<file path="src/rtl/cls_pwm_duty_cycle_meter_pkg.sv">
`default_nettype none
`timescale 1ns/1ps
// ============================================================================
// Module : cls_pwm_duty_cycle_meter_pkg
// Desc   : Percent-scaling constants and width helper shared by the meter.
// Rev    : 1.0 - initial release
// ============================================================================
package cls_pwm_duty_cycle_meter_pkg;

  localparam int PCT_SCALE  = 100;
  localparam int QUOT_WIDTH = 7;
  localparam int DIV_ITERS  = 7;

  // Position of the most significant set bit; 0 for inputs of 0 or 1.
  function automatic int bit_index(input int value);
    int idx;
    idx = 0;
    for (int i = 0; i < 32; i++) begin
      if (value[i]) idx = i;
    end
    return idx;
  endfunction

endpackage

`default_nettype wire

</file>
<file path="src/rtl/cls_pwm_duty_divider.sv">
`default_nettype none
`timescale 1ns/1ps
// ============================================================================
// Module : cls_pwm_duty_divider
// Desc   : Restoring divider producing a 7-bit quotient, one bit per cycle.
// Rev    : 1.0 - initial release
// ============================================================================
module cls_pwm_duty_divider
  import cls_pwm_duty_cycle_meter_pkg::*;
#(
  parameter  int DIVISOR_WIDTH  = 8,
  localparam int DIVIDEND_WIDTH = DIVISOR_WIDTH + QUOT_WIDTH
) (
  input  logic                      clk,
  input  logic                      rst,
  input  logic                      start,
  input  logic [DIVIDEND_WIDTH-1:0] dividend,
  input  logic [DIVISOR_WIDTH-1:0]  divisor,
  output logic                      busy,
  output logic                      done,
  output logic [QUOT_WIDTH-1:0]     quotient
);

  localparam int ITER_W = $clog2(DIV_ITERS + 1);

  logic [DIVIDEND_WIDTH-1:0] r_rem;
  logic [DIVIDEND_WIDTH-1:0] r_den;
  logic [QUOT_WIDTH-1:0]     r_q_work;
  logic [ITER_W-1:0]         r_iter;
  logic                      w_ge;
  logic [DIVIDEND_WIDTH-1:0] w_diff;

  // The divisor starts aligned to the top quotient bit and walks down.
  assign w_ge   = (r_rem >= r_den);
  assign w_diff = r_rem - r_den;
  assign busy   = (r_iter != '0);

  always_ff @(posedge clk or posedge rst) begin
    if (rst) begin
      r_rem    <= '0;
      r_den    <= '0;
      r_q_work <= '0;
      r_iter   <= '0;
      done     <= 1'b0;
      quotient <= '0;
    end else begin
      done <= 1'b0;
      if (start && !busy) begin
        r_rem    <= dividend;
        r_den    <= DIVIDEND_WIDTH'(divisor) << (DIV_ITERS - 1);
        r_q_work <= '0;
        r_iter   <= ITER_W'(DIV_ITERS);
      end else if (busy) begin
        if (w_ge) r_rem <= w_diff;
        r_den    <= r_den >> 1;
        r_q_work <= {r_q_work[QUOT_WIDTH-2:0], w_ge};
        r_iter   <= r_iter - ITER_W'(1);
        if (r_iter == ITER_W'(1)) begin
          done     <= 1'b1;
          quotient <= {r_q_work[QUOT_WIDTH-2:0], w_ge};
        end
      end
    end
  end

endmodule

`default_nettype wire

</file>
<file path="src/rtl/cls_pwm_duty_cycle_meter.sv">
`default_nettype none
`timescale 1ns/1ps
// ============================================================================
// Module : cls_pwm_duty_cycle_meter
// Desc   : Measures high time, period and integer duty percent of a PWM input.
// Rev    : 1.0 - initial release
// ============================================================================
module cls_pwm_duty_cycle_meter
  import cls_pwm_duty_cycle_meter_pkg::*;
#(
  parameter  int CLK_RATE_HZ      = 50000000,
  parameter  int MIN_DUTY_RATE_HZ = 100,
  localparam int TIMEOUT_TICKS    = CLK_RATE_HZ / MIN_DUTY_RATE_HZ,
  localparam int CNT_WIDTH        = bit_index(TIMEOUT_TICKS) + 1
) (
  input  logic                  CLK,
  input  logic                  RESET,
  input  logic                  PWM_IN,
  output logic [CNT_WIDTH-1:0]  HIGH_COUNT,
  output logic [CNT_WIDTH-1:0]  PERIOD_COUNT,
  output logic [QUOT_WIDTH-1:0] DUTY_PERCENT,
  output logic                  MEAS_VALID,
  output logic                  SIGNAL_LOST
);

  localparam int DIV_W = CNT_WIDTH + QUOT_WIDTH;
  localparam logic [CNT_WIDTH-1:0] c_timeout = CNT_WIDTH'(TIMEOUT_TICKS);

  typedef enum logic [0:0] {
    ST_IDLE = 1'b0,
    ST_RUN  = 1'b1
  } state_t;

  state_t                r_state;
  logic                  r_sync1, r_sync2, r_sync3;
  logic [CNT_WIDTH-1:0]  r_cnt, r_hcnt, r_high_cap, r_period_cap;
  logic                  r_fall_seen;
  logic                  w_rise, w_fall, w_start;
  logic [CNT_WIDTH-1:0]  w_high_now;
  logic [DIV_W-1:0]      w_dividend;
  logic                  w_div_busy, w_div_done;
  logic [QUOT_WIDTH-1:0] w_quot;

  assign w_rise     = r_sync2 & ~r_sync3;
  assign w_fall     = ~r_sync2 & r_sync3;
  // A period with no falling edge was high throughout.
  assign w_high_now = r_fall_seen ? r_hcnt : r_cnt;
  assign w_start    = (r_state == ST_RUN) && w_rise && !w_div_busy;
  assign w_dividend = DIV_W'(w_high_now) * DIV_W'(PCT_SCALE);

  cls_pwm_duty_divider #(
    .DIVISOR_WIDTH(CNT_WIDTH)
  ) u_divider (
    .clk      (CLK),
    .rst      (RESET),
    .start    (w_start),
    .dividend (w_dividend),
    .divisor  (r_cnt),
    .busy     (w_div_busy),
    .done     (w_div_done),
    .quotient (w_quot)
  );

  always_ff @(posedge CLK or posedge RESET) begin
    if (RESET) begin
      r_state      <= ST_IDLE;
      r_sync1      <= 1'b0;
      r_sync2      <= 1'b0;
      r_sync3      <= 1'b0;
      r_cnt        <= '0;
      r_hcnt       <= '0;
      r_high_cap   <= '0;
      r_period_cap <= '0;
      r_fall_seen  <= 1'b0;
      HIGH_COUNT   <= '0;
      PERIOD_COUNT <= '0;
      DUTY_PERCENT <= '0;
      MEAS_VALID   <= 1'b0;
      SIGNAL_LOST  <= 1'b0;
    end else begin
      r_sync1    <= PWM_IN;
      r_sync2    <= r_sync1;
      r_sync3    <= r_sync2;
      MEAS_VALID <= 1'b0;

      if (w_fall) begin
        r_hcnt      <= r_cnt;
        r_fall_seen <= 1'b1;
      end

      if (w_div_done) begin
        HIGH_COUNT   <= r_high_cap;
        PERIOD_COUNT <= r_period_cap;
        DUTY_PERCENT <= w_quot;
        MEAS_VALID   <= 1'b1;
        SIGNAL_LOST  <= 1'b0;
      end

      case (r_state)
        ST_IDLE: begin
          if (w_rise) begin
            r_state     <= ST_RUN;
            r_cnt       <= CNT_WIDTH'(1);
            r_fall_seen <= 1'b0;
          end
        end
        ST_RUN: begin
          // A rise landing on the timeout cycle still counts as a period.
          if (w_rise) begin
            r_cnt       <= CNT_WIDTH'(1);
            r_fall_seen <= 1'b0;
            if (w_start) begin
              r_period_cap <= r_cnt;
              r_high_cap   <= w_high_now;
            end
          end else if (r_cnt == c_timeout) begin
            r_state      <= ST_IDLE;
            SIGNAL_LOST  <= 1'b1;
            DUTY_PERCENT <= r_sync2 ? QUOT_WIDTH'(PCT_SCALE) : '0;
            HIGH_COUNT   <= '0;
            PERIOD_COUNT <= '0;
            MEAS_VALID   <= 1'b1;
          end else begin
            r_cnt <= r_cnt + CNT_WIDTH'(1);
          end
        end
        default: r_state <= ST_IDLE;
      endcase
    end
  end

endmodule

`default_nettype wire

</file>
<file path="config.mk">
export PLATFORM = ihp-sg13g2
export DESIGN_NAME = cls_pwm_duty_cycle_meter
export DESIGN_NICKNAME = d
export VERILOG_FILES = /design/src/rtl/cls_pwm_duty_cycle_meter_pkg.sv /design/src/rtl/cls_pwm_duty_divider.sv /design/src/rtl/cls_pwm_duty_cycle_meter.sv
export SDC_FILE = /design/constraint.sdc
export NUM_CORES = 1
export LEC_CHECK = 0
export BUFFER_PORTS_ARGS = -buffer_cell sg13g2_buf_2
export CORE_UTILIZATION = 50
export CTS_CLUSTER_DIAMETER = 200
export DETAILED_ROUTE_END_ITERATION = 12
export PLACE_DENSITY = 0.8
export SLEW_MARGIN = 20
export SYNTH_ARGS = -nofsm -noshare
export SYNTH_HDL_FRONTEND = slang
export SYNTH_SLANG_ARGS = --single-unit
export TNS_END_PERCENT = 30
</file>
<file path="constraint.sdc">
create_clock -name CLK -period 4.6 [get_ports CLK]
set_input_delay 0.23 -clock CLK [delete_from_list [all_inputs] [get_ports CLK]]
set_output_delay 0.23 -clock CLK [all_outputs]
set_load 0.05 [all_outputs]
</file>
<file path="ihp-sg13g2_excerpts/config.mk">
# Some lines of ihp-sg13g2/config.mk
# A value set with ?= is a default, which the design's own settings replace.
export DONT_USE_CELLS += \
sg13g2_lgcp_1 \
sg13g2_sighold \
sg13g2_slgcp_1 \
sg13g2_dfrbp_2
export MIN_ROUTING_LAYER    ?= Metal2
export MAX_ROUTING_LAYER    ?= Metal5
</file>
<file path="ihp-sg13g2_excerpts/tech.lef">
# Some lines of ihp-sg13g2/lef/sg13g2_tech.lef
LAYER Metal2
  TYPE ROUTING ;
  DIRECTION VERTICAL ;
  PITCH 0.48 ;
  WIDTH 0.20 ;
END Metal2
LAYER Metal3
  TYPE ROUTING ;
  DIRECTION HORIZONTAL ;
  PITCH 0.42 ;
  WIDTH 0.20 ;
END Metal3
LAYER Metal4
  TYPE ROUTING ;
  DIRECTION VERTICAL ;
  PITCH 0.48 ;
  WIDTH 0.20 ;
END Metal4
LAYER Metal5
  TYPE ROUTING ;
  DIRECTION HORIZONTAL ;
  PITCH 0.42 ;
  WIDTH 0.20 ;
END Metal5
# Some lines of ihp-sg13g2/lef/sg13g2_stdcell.lef
SITE CoreSite
  CLASS CORE ;
  SIZE 0.48 BY 3.78 ;
END CoreSite
</file>
<file path="ihp-sg13g2_excerpts/setRC.tcl">
# Some lines of ihp-sg13g2/setRC.tcl
# Resistance in kohm and capacitance in pF, per um of wire. Final timing uses extracted values instead.
set_layer_rc -layer Metal2 -resistance 2.53519E-03 -capacitance 1.69121E-04
set_layer_rc -layer Metal3 -resistance 1.54329E-03 -capacitance 1.82832E-04
set_layer_rc -layer Metal4 -resistance 6.31424E-04 -capacitance 1.66454E-04
set_layer_rc -layer Metal5 -resistance 6.84051E-04 -capacitance 8.57431E-05
set_wire_rc -signal -resistance 2.07259E-03 -capacitance 1.73072E-04
set_wire_rc -clock -resistance 2.48603E-03 -capacitance 1.44812E-04
</file>
<file path="ihp-sg13g2_excerpts/cells.lib">
/* Excerpt of the cell library that the flow read, with its values unchanged. It holds, for a
   selection of cell families, the type with the most instances after synthesis of the first run. It
   also covers part of the worst setup path after layout of the first run. Delay tables are given
   for some arcs of that path. Further tables are examples, with their first few index points only.
   Everything else is left out. */
/* ihp-sg13g2/lib/sg13g2_stdcell_typ_1p20V_25C.lib */
library (sg13g2_stdcell_typ_1p20V_25C) {
  delay_model : table_lookup;
  capacitive_load_unit (1,pf);
  leakage_power_unit : "1pW";
  time_unit : "1ns";
  voltage_unit : "1V";
  input_threshold_pct_fall : 50;
  input_threshold_pct_rise : 50;
  nom_temperature : 25;
  nom_voltage : 1.2;
  output_threshold_pct_fall : 50;
  output_threshold_pct_rise : 50;
  slew_lower_threshold_pct_fall : 20;
  slew_lower_threshold_pct_rise : 20;
  slew_upper_threshold_pct_fall : 80;
  slew_upper_threshold_pct_rise : 80;
  operating_conditions (sg13g2_stdcell_typ_1p20V_25C) {
    process : 1;
    temperature : 25;
    voltage : 1.2;
  }
  power_lut_template (POWER_7x7ds1) {
    variable_1 : input_transition_time;
    variable_2 : total_output_net_capacitance;
  }
  lu_table_template (TIMING_DELAY_7x7ds1) {
    variable_1 : input_net_transition;
    variable_2 : total_output_net_capacitance;
  }
  power_lut_template (passive_POWER_7x1ds1) {
    variable_1 : input_transition_time;
  }
  cell (sg13g2_a21oi_1) {
    area : 9.072;
    pin (Y) {
      direction : "output";
      function : "!((A1*A2)+B1)";
      timing () {
        related_pin : "A1";
        timing_sense : negative_unate;
        timing_type : combinational;
        cell_rise (TIMING_DELAY_7x7ds1) {
          index_1 ("0.0186, 0.0966, 0.174, 0.3294, 0.6408, 1.263, 2.5074");
          index_2 ("0.001, 0.0234, 0.039, 0.0648, 0.108, 0.18, 0.3");
          values ( \
            "0.0469102, 0.178703, 0.268736, 0.417645, 0.666346, 1.08112, 1.77306", \
            "0.0726478, 0.211162, 0.301619, 0.450773, 0.700058, 1.11469, 1.80719", \
            "0.0867366, 0.238452, 0.33006, 0.479457, 0.728737, 1.14493, 1.8359", \
            "0.104241, 0.286579, 0.384197, 0.536899, 0.787412, 1.20277, 1.8944", \
            "0.123357, 0.362764, 0.476565, 0.644055, 0.90416, 1.32262, 2.015", \
            "0.142695, 0.469674, 0.613915, 0.814119, 1.10644, 1.5496, 2.25152", \
            "0.167298, 0.610371, 0.806202, 1.06678, 1.42268, 1.93598, 2.69387" \
          );
        }
      }
    }
    pin (A1) {
      direction : "input";
      capacitance : 0.00301392;
    }
    pin (A2) {
      direction : "input";
      capacitance : 0.00304949;
    }
    pin (B1) {
      direction : "input";
      capacitance : 0.00287829;
    }
  }
  cell (sg13g2_dfrbpq_1) {
    area : 48.9888;
    cell_leakage_power : 510.516;
    pin (Q) {
      direction : "output";
      function : "IQ";
    }
    pin (CLK) {
      direction : "input";
      capacitance : 0.00276968;
      internal_power () {
        rise_power (passive_POWER_7x1ds1) {
          index_1 ("0.0186, 0.0966, 0.174");
          values ( \
            "0.0110468, 0.0106605, 0.0106869" \
          );
        }
      }
    }
    pin (D) {
      direction : "input";
      capacitance : 0.00141962;
    }
    pin (RESET_B) {
      direction : "input";
      capacitance : 0.00508666;
    }
    ff (IQ,IQN) {
      clear : "RESET_B'";
      clocked_on : "CLK";
      next_state : "D";
    }
  }
  cell (sg13g2_nand2_1) {
    area : 7.2576;
    cell_leakage_power : 81.2456;
    pin (Y) {
      direction : "output";
      function : "!(A*B)";
    }
    pin (A) {
      direction : "input";
      capacitance : 0.00288593;
    }
    pin (B) {
      direction : "input";
      capacitance : 0.00297812;
    }
  }
  cell (sg13g2_nor2_1) {
    area : 7.2576;
    cell_leakage_power : 82.9235;
    pin (Y) {
      direction : "output";
      function : "!(A+B)";
    }
    pin (A) {
      direction : "input";
      capacitance : 0.00304068;
    }
    pin (B) {
      direction : "input";
      capacitance : 0.00291906;
    }
  }
  cell (sg13g2_nor4_2) {
    area : 21.7728;
    pin (Y) {
      direction : "output";
      function : "!(A+B+C+D)";
      timing () {
        related_pin : "B";
        timing_sense : negative_unate;
        timing_type : combinational;
        cell_rise (TIMING_DELAY_7x7ds1) {
          index_1 ("0.0186, 0.0966, 0.174, 0.3294, 0.6408, 1.263, 2.5074");
          index_2 ("0.001, 0.0468, 0.078, 0.1296, 0.216, 0.36, 0.6");
          values ( \
            "0.106402, 0.381209, 0.565723, 0.870422, 1.38039, 2.23012, 3.64633", \
            "0.131772, 0.407908, 0.592791, 0.898184, 1.40872, 2.25888, 3.6756", \
            "0.148284, 0.429142, 0.614416, 0.91995, 1.43094, 2.28123, 3.69725", \
            "0.171035, 0.469407, 0.655678, 0.961455, 1.47611, 2.32276, 3.73989", \
            "0.198486, 0.541047, 0.735455, 1.04524, 1.55715, 2.40812, 3.82583", \
            "0.229612, 0.652975, 0.869757, 1.19948, 1.724, 2.5772, 3.99471", \
            "0.283305, 0.82364, 1.08197, 1.45514, 2.02385, 2.90841, 4.33699" \
          );
        }
      }
    }
    pin (A) {
      direction : "input";
      capacitance : 0.00575888;
    }
    pin (B) {
      direction : "input";
      capacitance : 0.00571716;
    }
    pin (C) {
      direction : "input";
      capacitance : 0.00567206;
    }
    pin (D) {
      direction : "input";
      capacitance : 0.00553397;
    }
  }
  cell (sg13g2_o21ai_1) {
    area : 9.072;
    cell_leakage_power : 126.64;
    pin (Y) {
      direction : "output";
      function : "!((A1+A2)*B1)";
      timing () {
        related_pin : "A2";
        timing_sense : negative_unate;
        timing_type : combinational;
        cell_rise (TIMING_DELAY_7x7ds1) {
          index_1 ("0.0186, 0.0966, 0.174, 0.3294, 0.6408, 1.263, 2.5074");
          index_2 ("0.001, 0.0234, 0.039, 0.0648, 0.108, 0.18, 0.3");
          values ( \
            "0.0584838, 0.216364, 0.323736, 0.501108, 0.797254, 1.29094, 2.11355", \
            "0.0878974, 0.251992, 0.359716, 0.537206, 0.834034, 1.32767, 2.1505", \
            "0.108542, 0.286795, 0.394957, 0.572486, 0.869307, 1.3633, 2.186", \
            "0.138326, 0.351492, 0.466028, 0.646014, 0.942668, 1.43697, 2.25916", \
            "0.182284, 0.454787, 0.590403, 0.787454, 1.09313, 1.58775, 2.4096", \
            "0.246029, 0.602823, 0.773941, 1.01491, 1.36082, 1.8818, 2.7062", \
            "0.341258, 0.812032, 1.03885, 1.34698, 1.78162, 2.39048, 3.28783" \
          );
        }
      }
      internal_power () {
        related_pin : "B1";
        rise_power (POWER_7x7ds1) {
          index_1 ("0.0186, 0.0966, 0.174");
          index_2 ("0.001, 0.0234, 0.039");
          values ( \
            "0.00172614, 0.00224959, 0.00224182", \
            "0.00156982, 0.00200902, 0.00204874", \
            "0.00172095, 0.00186158, 0.00200056" \
          );
        }
      }
    }
    pin (A1) {
      direction : "input";
      capacitance : 0.00337155;
    }
    pin (A2) {
      direction : "input";
      capacitance : 0.0033406;
    }
    pin (B1) {
      direction : "input";
      capacitance : 0.00320963;
    }
  }
}
</file>
[Cells and area after synthesis of the first run, for the excerpt's cell types]
Instances and area
  dfrbpq_1: number 196, area of all instances 9601.8 µm²
  nor2_1: number 146, area of all instances 1059.6 µm²
  o21ai_1: number 145, area of all instances 1315.4 µm²
  nand2_1: number 144, area of all instances 1045.1 µm²
  a21oi_1: number 104, area of all instances 943.5 µm²
  nor4_2: number 2, area of all instances 43.5 µm²
  types not in the excerpt (32): number 733, area of all instances 8230.6 µm²
  total: number 1470, area of all instances 22239.6 µm²

[Slew, load and delay along the final worst setup path of the first run]
Loads are pin plus wire capacitance. Wire resistance can move a delay away from a plain table lookup.
Launch
  path type: register to register
  launch clock arrival: 0.3635 ns
Arc by arc
  dfrbpq_1: arc CLK to Q, edges rise to rise, wire delay to the input 0.0000 ns, input slew 0.0308 ns, fanout 5, load capacitance 0.0241 pF, cell delay 0.2294 ns
  buf_1: arc A to X, edges rise to rise, wire delay to the input 0.0001 ns, input slew 0.1038 ns, fanout 8, load capacitance 0.0466 pF, cell delay 0.2157 ns
  buf_1: arc A to X, edges rise to rise, wire delay to the input 0.0005 ns, input slew 0.1944 ns, fanout 8, load capacitance 0.0485 pF, cell delay 0.2442 ns
  mux2_1: arc S to X, edges rise to rise, wire delay to the input 0.0012 ns, input slew 0.2026 ns, fanout 8, load capacitance 0.0450 pF, cell delay 0.2741 ns
  buf_1: arc A to X, edges rise to rise, wire delay to the input 0.0014 ns, input slew 0.1899 ns, fanout 7, load capacitance 0.0289 pF, cell delay 0.1893 ns
  xor2_1: arc A to X, edges rise to rise, wire delay to the input 0.0002 ns, input slew 0.1244 ns, fanout 1, load capacitance 0.0082 pF, cell delay 0.1605 ns
  xnor2_1: arc A to Y, edges rise to rise, wire delay to the input 0.0001 ns, input slew 0.0987 ns, fanout 5, load capacitance 0.0238 pF, cell delay 0.2216 ns
  a22oi_1: arc A2 to Y, edges rise to fall, wire delay to the input 0.0002 ns, input slew 0.2186 ns, fanout 2, load capacitance 0.0078 pF, cell delay 0.1443 ns
  o21ai_1: arc A2 to Y, edges fall to rise, wire delay to the input 0.0000 ns, input slew 0.1036 ns, fanout 3, load capacitance 0.0119 pF, cell delay 0.1699 ns
  a221oi_1: arc B1 to Y, edges rise to fall, wire delay to the input 0.0001 ns, input slew 0.1535 ns, fanout 3, load capacitance 0.0163 pF, cell delay 0.1727 ns
  nor4_2: arc B to Y, edges fall to rise, wire delay to the input 0.0004 ns, input slew 0.1721 ns, fanout 3, load capacitance 0.0169 pF, cell delay 0.2451 ns
  nor2_1: arc A to Y, edges rise to fall, wire delay to the input 0.0003 ns, input slew 0.2003 ns, fanout 2, load capacitance 0.0108 pF, cell delay 0.1126 ns
  a21oi_1: arc A1 to Y, edges fall to rise, wire delay to the input 0.0001 ns, input slew 0.0757 ns, fanout 1, load capacitance 0.0056 pF, cell delay 0.0940 ns
  xnor2_1: arc B to Y, edges rise to fall, wire delay to the input 0.0000 ns, input slew 0.0807 ns, fanout 1, load capacitance 0.0040 pF, cell delay 0.0760 ns
  a221oi_1: arc A2 to Y, edges fall to rise, wire delay to the input 0.0000 ns, input slew 0.0552 ns, fanout 1, load capacitance 0.0026 pF, cell delay 0.1472 ns
At the end point
  arrival: 3.0650 ns
  data required time: 4.8309 ns
  path slack: 1.7660 ns

==> impl_metrics.csv, run 1 <==
group,metric,value,unit
clock_network,cts_buffer_depth,3,
drt,drcViolationCount,0,
critical_path,worstPathRequired,4.83,ns
floorplanning,n_tap_cell,0,
critical_path,startpoint_type,"register",
synthesis,synth.top_cells.by_area,"dfrbpq_1 43%, o21ai_1 5.9%, mux2_1 5.4%",
global_routing,grt_pass1_wl,68880,microns
clock_network,clk_latency,0.38,ns
global_routing,antenna_found_initial,0,
power_and_ir_drop,power_density,251.1,nW/um^2
synthesis,ys_seq_area_share,43.17,%
sta,holdWs,0.1316,ns
floorplanning,initial_core_util,50.88,%
drt,drt_wl_total,43440,microns
drt,drt_iter0_drc,722,
cells_and_area,n_antenna_cell,0,
synthesis,ys_seq_elements,196,
sta,drv_slew,0,
placement,dp_hpwl,32700,microns
clock_network,h-tree-depth,5,
placement,dp.cells,1522,
sta,rsz0062_at_grt,"false",
critical_path,crit_top_cell,"buf_1",
clock_network,holdBufCountCts,1,
job,cap_violations,0,
cells_and_area,syn_to_final_growth,7.089,%
synthesis,postSynthAreaPerCell,15.13,sq um
critical_path,worst-path-buf-inv,3,
critical_path,cp_cell_sequence,"buf_1 > buf_1 > mux2_1 > buf_1 > xor2_1 > xnor2_1 > a22oi_1 > o21ai_1 > a221oi_1 > nor4_2 > nor2_1 > a21oi_1 > xnor2_1 > a221oi_1",
drt,dr.pass1.iters,5,
outcome,violations,"max-fanout violations",
floorplanning,die_area,60470,sq um
synthesis,yosysUniqueCellTypes,38,
floorplanning,core-area,43710,sq um
clock_network,cts_setup_buffers,0,
synthesis,synth_area,22240,sq um
clock_network,clock_sinks,196,
synthesis,synth_nets,1473,
sta,max_freq,352.9,MHz
floorplanning,io_pins,50,
critical_path,cp_slowest_cell,"mux2_1",
clock_network,cts_made_buffers,49,
cells_and_area,final_core_util,54.49,%
sta,finalHoldViolCount,0,
synthesis,syn_inst,1470,
placement,gp_congestion,0.4985,
clock_network,cts-root-buf,"buf_8",
synthesis,yosysWarnings,1,
synthesis,synth_top_area_share,43.17,%
drt,routed-via-count,10584,
sta,drv_fanout,1,
synthesis,yosysTopAreaCell,"dfrbpq_1",
critical_path,max_stage_delay,0.27,ns
critical_path,endpoint_kind,"register",
sta,worst_slew_pin_slew,0.4731,ns
global_routing,grt-ovfl-total,0,
global_routing,grt_pass1_vias,10275,
critical_path,cp_max_fo,8,
drt,wl_per_cell,27.56,microns
placement,io_buffer_count,49,
global_routing,gr-usage-all-layers,9.412,%
drt,antenna_violating_nets_post_route,0,
critical_path,crit_family,"compound AO/OA/AOI/OAI gates",
clock_network,cts_tree,"built",
sta,slew_headroom,81.13,%
clock_network,clkTransAtPathRegs,0.03,ns
critical_path,reg2reg_slack,1.77,ns
critical_path,criticalPathCategory,"reg -> reg",
sta,setup_tns,0,ns
floorplanning,rows,55,
clock_network,cts_resized,0,
cells_and_area,stdcell_count,1576,
sta,skew,0.01525,ns
sta,timing.final.crit_share,61.61,%
floorplanning,die_x,245.9,microns
global_routing,grt_max_degree,17,
drt,viasPerCell,6.716,
cells_and_area,fin_nets,1577,
worst_hold_path,hp-class,"in -> async",
critical_path,cp_data_arrival_time,3.06,ns
floorplanning,die_h,245.9,microns
sta,fin_crit,2.834,ns
power_and_ir_drop,ir_worst_vdd,0.002678,V
cells_and_area,n_fill_cell,2327,
cells_and_area,final_layout_size_suffix_gt1_share,7.170,%
power_and_ir_drop,leakage,1393,nW
outcome,status,"complete, but fails checks",
sta,finalSetupViolCount,0,
power_and_ir_drop,p_total,5.981,mW
## state kept, by name (all words and copies together) (netlist names), 3 cells and up
| name | cells |
|---|---|
| u_divider.r_rem | 26 |
| u_divider.r_den | 25 |
| HIGH_COUNT | 19 |
| PERIOD_COUNT | 19 |
| r_cnt | 19 |
| r_hcnt | 19 |
| r_high_cap | 19 |
| r_period_cap | 19 |
| DUTY_PERCENT | 7 |
| u_divider.quotient | 7 |
| u_divider.r_q_work | 6 |
| u_divider.r_iter | 3 |
## cells in the mapped netlist
master,n
dfrbpq_1,196
nor2_1,146
o21ai_1,145
nand2_1,144
a21oi_1,104
buf_1,81
inv_1,68
mux2_1,66
xnor2_1,65
nor2b_1,61
nand2b_1,59
xor2_1,40
a22oi_1,34
nor3_1,34
a221oi_1,30
and2_1,27
buf_2,26
nand3_1,23
nand4_1,18
buf_8,14
or2_1,14
nor4_1,13
a21o_1,12
buf_4,11
and4_1,8
nand3b_1,7
and3_1,5
nand2b_2,4
inv_2,3
buf_16,2
nor2b_2,2
nor4_2,2
a21o_2,1
a21oi_2,1
and3_2,1
mux2_2,1
or3_1,1
or4_1,1
## layout by cell type, fill, tap and decap left out, drive strengths merged, types with 6 or more instances in the layout
cell	Yosys	final
and2	27	27
nor3	34	34
nand2b	63	63
and4	8	8
dfrbpq	196	196
xnor2	65	65
nor4	15	15
mux2	67	67
xor2	40	40
nand3	23	23
nor2b	63	63
a221oi	30	30
buf	134	235
nor2	146	146
a21o	13	13
a22oi	34	34
o21ai	145	145
or2	14	14
nand3b	7	7
and3	6	6
nand2	144	144
inv	71	75
nand4	18	18
a21oi	105	105
## where the power goes
| group | total (mW) | internal, mW | switching (mW) |
|---|---|---|---|
| clock | 1.57 | 1.03 | 0.538 |
| combinational | 1.43 | 0.550 | 0.877 |
| sequential | 2.98 | 2.77 | 0.210 |
## final cells by class
cell class              count  area, sq um  area share, %
clock buffers              49         1504          6.315
clock inverters             4        21.77        0.09141
inverters                  71        391.9          1.645
multi-input cells        1069        10840          45.52
flip-flops and latches    196         9602          40.31
repair buffers            187         1455          6.110
## per-stage QoR
stage	setup slack [ns]	instance area (sq um)
3_3_place_gp	1.919	22280
6_report	1.766	23820
5_1_grt	1.578	23820
4_1_cts	1.809	23820
2_1_floorplan	0.8383	22240
3_5_place_dp	1.809	22280
## path summary, 6_finish.rpt
check,start,cells after the start,to
worst max-delay path,r_fall_seen$_DFFE_PP0P_,14,u_divider.r_rem[22]$_DFFE_PP0P_
worst min-delay path,RESET,2,u_divider.quotient[3]$_DFFE_PP0P_
worst max register to register,r_fall_seen$_DFFE_PP0P_,14,u_divider.r_rem[22]$_DFFE_PP0P_
worst min register to register,r_sync1$_DFF_PP0_,0,r_sync2$_DFF_PP0_
max in group asynchronous,RESET,7,u_divider.r_den[13]$_DFFE_PP0P_
min in group CLK,r_sync1$_DFF_PP0_,0,r_sync2$_DFF_PP0_
## kinds of logic (layout without fill, tap and decap cells)
kind of cell	count (synthesis)	after routing	share of synthesized area (%)
XOR/XNOR	105	105	6.853
flip-flops	196	196	43.17
multiplexers	67	67	5.474
buffers and inverters	205	311	8.077
AND/OR/NAND/NOR	570	570	21.83
AO/OA/AOI/OAI	327	327	14.59
## layer usage
metal	GRT usage, %	up-vias	wire [microns]
Metal2	23.89	4917	22610
Metal3	14.36	356	18610
Metal1	-	5305	-
Metal4	0.4515	6	2195
Metal5	0	-	22
## worst register-to-register path, stage delays in order (launching register included)
cell and delay, ns:
dfrbpq_1 0.23, buf_1 0.22, buf_1 0.24, mux2_1 0.28, buf_1 0.19, xor2_1 0.16
xnor2_1 0.22, a22oi_1 0.14, o21ai_1 0.17, a221oi_1 0.17, nor4_2 0.25, nor2_1 0.11
a21oi_1 0.09, xnor2_1 0.08, a221oi_1 0.15
Note: power is estimated with default switching activity, not from simulation.
==> run 2, diff against run 1 <==
--- a/config.mk
+++ b/config.mk
@@ -9,7 +9,7 @@
 export CORE_UTILIZATION = 50
 export CTS_CLUSTER_DIAMETER = 200
 export DETAILED_ROUTE_END_ITERATION = 12
-export PLACE_DENSITY = 0.8
+export PLACE_DENSITY = 0.83
 export SLEW_MARGIN = 20
 export SYNTH_ARGS = -nofsm -noshare
 export SYNTH_HDL_FRONTEND = slang
==> constraint.sdc (replaced) <==
create_clock -name CLK -period 2.4 [get_ports CLK]
set_input_delay 0.12 -clock CLK [delete_from_list [all_inputs] [get_ports CLK]]
set_output_delay 0.12 -clock CLK [all_outputs]
set_load 0.05 [all_outputs]
==> run 2 against run 1 <==
Effect of this change: the flow still finishes with violations (max-fanout violations); die area unchanged; design area increased by 3.2%; critical path depth unchanged; first-iteration DRC count increased by 27%; power increased by 93%; setup slack got worse by 1.7 ns; sequential power increased by 90%; flip-flop and latch count unchanged.
==> impl_metrics.csv, run 2 (synthesis gave the netlist of run 1 again) <==
group,metric,value,unit
critical_path,cp_data_arrival_time,2.58,ns
drt,metal2Wirelength,23180,microns
sta,drv_slew,0,
drt,routed-via-count,11274,
cells_and_area,reg_top3,"u_divider.r_rem (26), u_divider.r_den (25)",
drt,wl_metal4,3716,microns
power_and_ir_drop,p_seq_share,48.9,%
floorplanning,die_x,245.9,microns
placement,gp_congestion,0.5012,
job,cap_violations,0,
clock_network,clock_sinks,196,
floorplanning,die_h,245.9,microns
cells_and_area,design_area,24570,sq um
sta,holdWs,0.1571,ns
drt,dr.pass1.iters,5,
cells_and_area,largest_register,"u_divider.r_rem",
sta,worst_slew_pin_slew,0.3671,ns
critical_path,startpoint_type,"register",
floorplanning,initial_core_util,50.88,%
floorplanning,die_area,60470,sq um
global_routing,gr-usage-all-layers,9.871,%
outcome,violations,"max-fanout violations",
power_and_ir_drop,ir_worst_vdd,0.01307,V
sta,finalHoldViolCount,0,
sta,slew_headroom,85.36,%
drt,drt_wl_total,46340,microns
power_and_ir_drop,power_frac_clock,26.0,%
placement,dp.cells,1582,
sta,max_freq,431.3,MHz
clock_network,cts_buffer_depth,3,
clock_network,clkTransAtPathRegs,0.03,ns
sta,rsz0062_at_grt,"true",
drt,antenna_violating_nets_post_route,0,
floorplanning,core-area,43710,sq um
sta,finalSetupViolCount,0,
clock_network,cts-root-buf,"buf_8",
placement,dpl-instance-area,22770,sq um
drt,wl_per_cell,27.91,microns
sta,drv_fanout,1,
critical_path,crit_path_start,"r_fall_seen$_DFFE_PP0P_",
cells_and_area,largest_reg_flops,26,
cells_and_area,final_core_util,56.21,%
power_and_ir_drop,switching_share,27.17,%
clock_network,cts_tree,"built",
cells_and_area,final_layout_size_suffix_gt1_share,9.518,%
floorplanning,n_tap_cell,0,
sta,timing.final.crit_share,96.60,%
cells_and_area,fin_nets,1661,
global_routing,grt_pass1_vias,10602,
clock_network,h-tree-depth,5,
global_routing,grt-ovfl-total,0,
power_and_ir_drop,power_frac_comb,25.1,%
critical_path,r2r_start,"r_fall_seen$_DFFE_PP0P_",
power_and_ir_drop,switching_power,3.140,mW
placement,dp_hpwl,34450,microns
worst_hold_path,hp-class,"in -> async",
power_and_ir_drop,internal_power,8.418,mW
global_routing,antenna_found_initial,0,
critical_path,worstPathRequired,2.66,ns
drt,drt_iter0_drc,914,
power_and_ir_drop,power_density,470.5,nW/um^2
cells_and_area,final_common_cell,"buf_1",
cells_and_area,mostFrequentLayoutCells,"197 x buf_1, 190 x dfrbpq_1, 146 x nor2_1",
placement,io_buffer_count,49,
floorplanning,rows,55,
clock_network,cts_made_buffers,49,
drt,drcViolationCount,0,
cells_and_area,n_antenna_cell,0,
sta,fin_crit,2.318,ns
global_routing,grt_pass1_wl,71930,microns
drt,viasPerCell,6.792,
outcome,status,"complete, but fails checks",
power_and_ir_drop,leakage,1371,nW
cells_and_area,stdcell_count,1660,
critical_path,endpoint_kind,"register",
sta,setup_tns,0,ns
drt,metal3_length,19310,microns
critical_path,cp_max_fo,8,
floorplanning,io_pins,50,
clock_network,clk_latency,0.38,ns
global_routing,grt_max_degree,17,
cells_and_area,syn_to_final_growth,10.47,%
sta,skew,0.01454,ns
critical_path,criticalPathCategory,"reg -> reg",
-- run 2: path summary, 6_finish.rpt --
path	end	slack, ns	cells past startpoint
worst max-delay path	u_divider.r_rem[20]$_DFFE_PP0P_	0.08	14
worst min-delay path	u_divider.quotient[2]$_DFFE_PP0P_	0.16	3
worst max register to register	u_divider.r_rem[20]$_DFFE_PP0P_	0.08	14
worst min register to register	r_sync2$_DFF_PP0_	0.20	0
max in group asynchronous	r_hcnt[4]$_DFFE_PP0P_	1.58	5
min in group CLK	r_sync2$_DFF_PP0_	0.20	0
-- run 2: repair_timing --
action	CTS	global route
gates resized for setup	2	26
hold endpoints to repair	1	0
setup buffers	1	23
pin swaps	0	24
hold buffers	1	0
endpoints found under the setup margin	4	22
-- run 2: final cells by class --
type                    instances  area [sq um]
fillers                      2215         19140
multi-input cells            1069         10880
clock buffers                  49          1504
inverters                      71         393.7
clock inverters                 4         21.77
flip-flops and latches        196          9613
repair buffers                271          2154
-- run 2: power by group through the flow --
| stage | Sequential, mW | Combinational (mW) | Clock [mW] |
|---|---|---|---|
| finish | 5.65 | 2.90 | 3.00 |
| CTS | 5.65 | 2.82 | 3.00 |
| floorplan | 5.75 | 2.15 | 0 |
| global route | 5.72 | 3.15 | 3.14 |
| global placement | 5.66 | 2.71 | 0 |
| detailed placement | 5.68 | 2.79 | 0 |
-- run 2: worst max-delay path: stages, from the launching register on --
cell and delay (ns):
dfrbpq_2 0.25, buf_2 0.12, mux2_2 0.23, nand2b_2 0.15, o21ai_1 0.16, xnor2_1 0.15, a22oi_1 0.14, nand4_1 0.16
a221oi_1 0.11, buf_2 0.13, nor3_2 0.05, a221oi_1 0.18, xnor2_1 0.14, a221oi_1 0.18, nor2b_1 0.05
-- run 2: routing by layer --
layer	vias to the layer above	track usage (%)	share of wire [%]
Metal1	5474	-	-
Metal5	-	0	0.28
Metal2	5155	25.63	50
Metal4	18	0.5231	8.0
Metal3	627	14.58	42
-- run 2: through the flow --
stage	setup WS, ns	power (mW)
after floorplan	0.3330	7.908
after global placement	0.06260	8.373
after detailed placement	-0.05155	8.472
after CTS	-0.01354	11.47
after global routing	-0.08275	12.01
final	0.08159	11.56
==> run 3, diff against run 2 <==
--- a/config.mk
+++ b/config.mk
@@ -5,11 +5,12 @@
 export SDC_FILE = /design/constraint.sdc
 export NUM_CORES = 1
 export LEC_CHECK = 0
-export BUFFER_PORTS_ARGS = -buffer_cell sg13g2_buf_2
+export BUFFER_PORTS_ARGS = -buffer_cell sg13g2_buf_4
 export CORE_UTILIZATION = 50
 export CTS_CLUSTER_DIAMETER = 200
 export DETAILED_ROUTE_END_ITERATION = 12
 export PLACE_DENSITY = 0.83
+export RECOVER_POWER = 50
 export SLEW_MARGIN = 20
 export SYNTH_ARGS = -nofsm -noshare
 export SYNTH_HDL_FRONTEND = slang
==> run 3 against run 2 <==
Effect of this change: the run still ends with max-fanout violations unresolved; die area did not move; global-route usage shrank 0.12 points; clock power hardly changed; core utilization rose by 0.52 points; clock skew fell by 0.0042 ns; sequential power about the same; combinational power about the same; via count grew 0.45%; power up 0.20%; non-clock buffer count grew 16; critical path type unchanged; largest power group unchanged.
==> impl_metrics.csv, run 3 (synthesis gave the netlist of run 1 again) <==
group,metric,value,unit
sta,drv_slew,0,
sta,max_freq,421.7,MHz
power_and_ir_drop,p_seq_share,48.8,%
critical_path,r2r_cells,15,
critical_path,cp_max_fo,8,
clock_network,clkTransAtPathRegs,0.03,ns
placement,dpl-instance-area,23170,sq um
power_and_ir_drop,power_frac_comb,25.2,%
cells_and_area,syn_to_final_growth,11.50,%
critical_path,startpoint_type,"register",
power_and_ir_drop,switching_power,3.146,mW
sta,finalSetupViolCount,0,
cells_and_area,n_antenna_cell,0,
placement,gp_congestion,0.4906,
drt,dr.pass1.iters,5,
floorplanning,core-area,43710,sq um
sta,rsz0062_at_grt,"true",
sta,slew_headroom,85.79,%
drt,metal2Wirelength,22970,microns
clock_network,cts-root-buf,"buf_8",
drt,wl_metal4,3452,microns
clock_network,h-tree-depth,5,
critical_path,criticalPathCategory,"reg -> reg",
floorplanning,initial_core_util,50.88,%
critical_path,endpoint,"u_divider.r_rem[12]$_DFFE_PP0P_",
sta,drv_fanout,1,
floorplanning,die_area,60470,sq um
outcome,status,"complete, but fails checks",
drt,drt_iter0_drc,824,
floorplanning,io_pins,50,
worst_hold_path,hp-class,"reg -> reg",
critical_path,crit_path_start,"u_divider.r_den[10]$_DFFE_PP0P_",
power_and_ir_drop,internal_power,8.436,mW
sta,finalHoldViolCount,0,
critical_path,reg2reg_slack,0.03,ns
job,cap_violations,0,
cells_and_area,largest_reg_flops,26,
critical_path,worstPathRequired,2.60,ns
cells_and_area,largest_register,"u_divider.r_rem",
critical_path,cp_data_arrival_time,2.57,ns
clock_network,cts_tree,"built",
critical_path,r2r_start,"u_divider.r_den[10]$_DFFE_PP0P_",
sta,timing.final.crit_share,98.80,%
sta,skew,0.01032,ns
cells_and_area,mostFrequentLayoutCells,"240 x buf_1, 189 x dfrbpq_1, 145 x o21ai_1, 145 x nor2_1, 144 x nand2_1",
outcome,violations,"max-fanout violations",
drt,antenna_violating_nets_post_route,0,
power_and_ir_drop,switching_share,27.16,%
global_routing,antenna_found_initial,0,
clock_network,cts_buffer_depth,3,
sta,setup_tns,0,ns
clock_network,cts_made_buffers,49,
floorplanning,die_h,245.9,microns
critical_path,endpoint_kind,"register",
drt,drt_wl_total,45540,microns
cells_and_area,reg_top3,"u_divider.r_rem (26), u_divider.r_den (25)",
drt,routed-via-count,11325,
power_and_ir_drop,leakage,1347,nW
drt,wl_per_cell,27.17,microns
global_routing,gr-usage-all-layers,9.754,%
power_and_ir_drop,power_density,467.1,nW/um^2
power_and_ir_drop,p_total,11.58,mW
clock_network,clock_sinks,196,
global_routing,grt_pass1_vias,10691,
critical_path,reg2reg_to,"u_divider.r_rem[12]$_DFFE_PP0P_",
power_and_ir_drop,power_frac_clock,26.0,%
global_routing,grt_pass1_wl,71360,microns
global_routing,grt_max_degree,17,
clock_network,clk_latency,0.37,ns
cells_and_area,design_area,24800,sq um
cells_and_area,n_fill_cell,2267,
cells_and_area,final_layout_size_suffix_gt1_share,7.816,%
power_and_ir_drop,ir_worst_vdd,0.008600,V
drt,viasPerCell,6.757,
placement,io_buffer_count,49,
global_routing,grt-ovfl-total,0,
drt,drcViolationCount,0,
drt,metal3_length,19070,microns
floorplanning,rows,55,
floorplanning,die_x,245.9,microns
sta,worst_slew_pin_slew,0.3563,ns
cells_and_area,final_core_util,56.74,%
floorplanning,n_tap_cell,0,
placement,dp_hpwl,34050,microns
sta,fin_crit,2.371,ns
cells_and_area,fin_nets,1677,
cells_and_area,final_common_cell,"buf_1",
drt,top_layer_used,"Metal5",
[run 3: changes by cell type in the layout (fill, tap and decap cells not counted), sizes merged]
cell,before,now
buf,319,333
dlygate4sd2,0,2
[run 3: cell type report]
cell class | count | area, sq um | area share, %
clock buffers | 49 | 1504 | 6.065
clock inverters | 4 | 21.77 | 0.08780
multi-input cells | 1069 | 10890 | 43.93
repair buffers | 287 | 2371 | 9.562
inverters | 71 | 393.7 | 1.588
flip-flops and latches | 196 | 9615 | 38.77
[run 3: critical path, cell delays in order (launching register included)]
cell	delay, ns
dfrbpq_2	0.21
xnor2_1	0.10
nand4_1	0.16
a21o_1	0.14
o21ai_1	0.23
o21ai_1	0.16
nand4_1	0.07
buf_4	0.10
nand3_1	0.16
nand4_1	0.14
nand3_1	0.15
buf_2	0.12
buf_4	0.09
o21ai_1	0.09
nand2_1	0.08
a221oi_1	0.21
[run 3: layer usage]
| layer | global-route usage, % | vias up |
|---|---|---|
| Metal5 | 0 | - |
| Metal2 | 24.82 | 5252 |
| Metal3 | 14.63 | 556 |
| Metal4 | 0.7381 | 6 |
| Metal1 | - | 5511 |
[run 3: how the worst min path moves through the flow]
| stage | start | end | slack [ns] | cells past startpoint |
|---|---|---|---|---|
| 2_1_floorplan | PWM_IN | r_sync1$_DFF_PP0_ | 0.15 | 0 |
| 5_1_grt | r_sync1$_DFF_PP0_ | r_sync2$_DFF_PP0_ | 0.20 | 0 |
| 4_1_cts | RESET | r_hcnt[17]$_DFFE_PP0P_ | 0.19 | 3 |
| 6_report | r_sync1$_DFF_PP0_ | r_sync2$_DFF_PP0_ | 0.19 | 0 |
| 3_5_place_dp | r_sync1$_DFF_PP0_ | r_sync2$_DFF_PP0_ | 0.19 | 0 |
| 3_3_place_gp | r_sync1$_DFF_PP0_ | r_sync2$_DFF_PP0_ | 0.18 | 0 |
[run 3: what timing repair did]
item,4_1_cts,5_1_grt
hold buffers,1,0
pin swaps,2,24
gates resized for setup,0,34
endpoints found under the hold margin,1,0
setup buffers,6,19
endpoints found under the setup margin,12,24
[run 3: power groups by stage]
stage               clock, mW  sequential, mW  combinational, mW
CTS                      3.02            5.64               2.90
finish                   3.01            5.65               2.92
floorplan                   0            5.75               2.15
detailed placement          0            5.67               2.87
global route             3.15            5.70               3.19
global placement            0            5.65               2.77
[run 3: through the flow]
stage	hold WS (ns)	worst slack (ns)	std cells
3_3_place_gp	0.1849	-0.01263	1599
5_1_grt	0.1961	-0.1263	1676
6_report	0.1923	0.02872	1676
2_1_floorplan	0.1522	0.3330	1470
4_1_cts	0.1897	0.007561	1659
3_5_place_dp	0.1864	-0.1048	1599
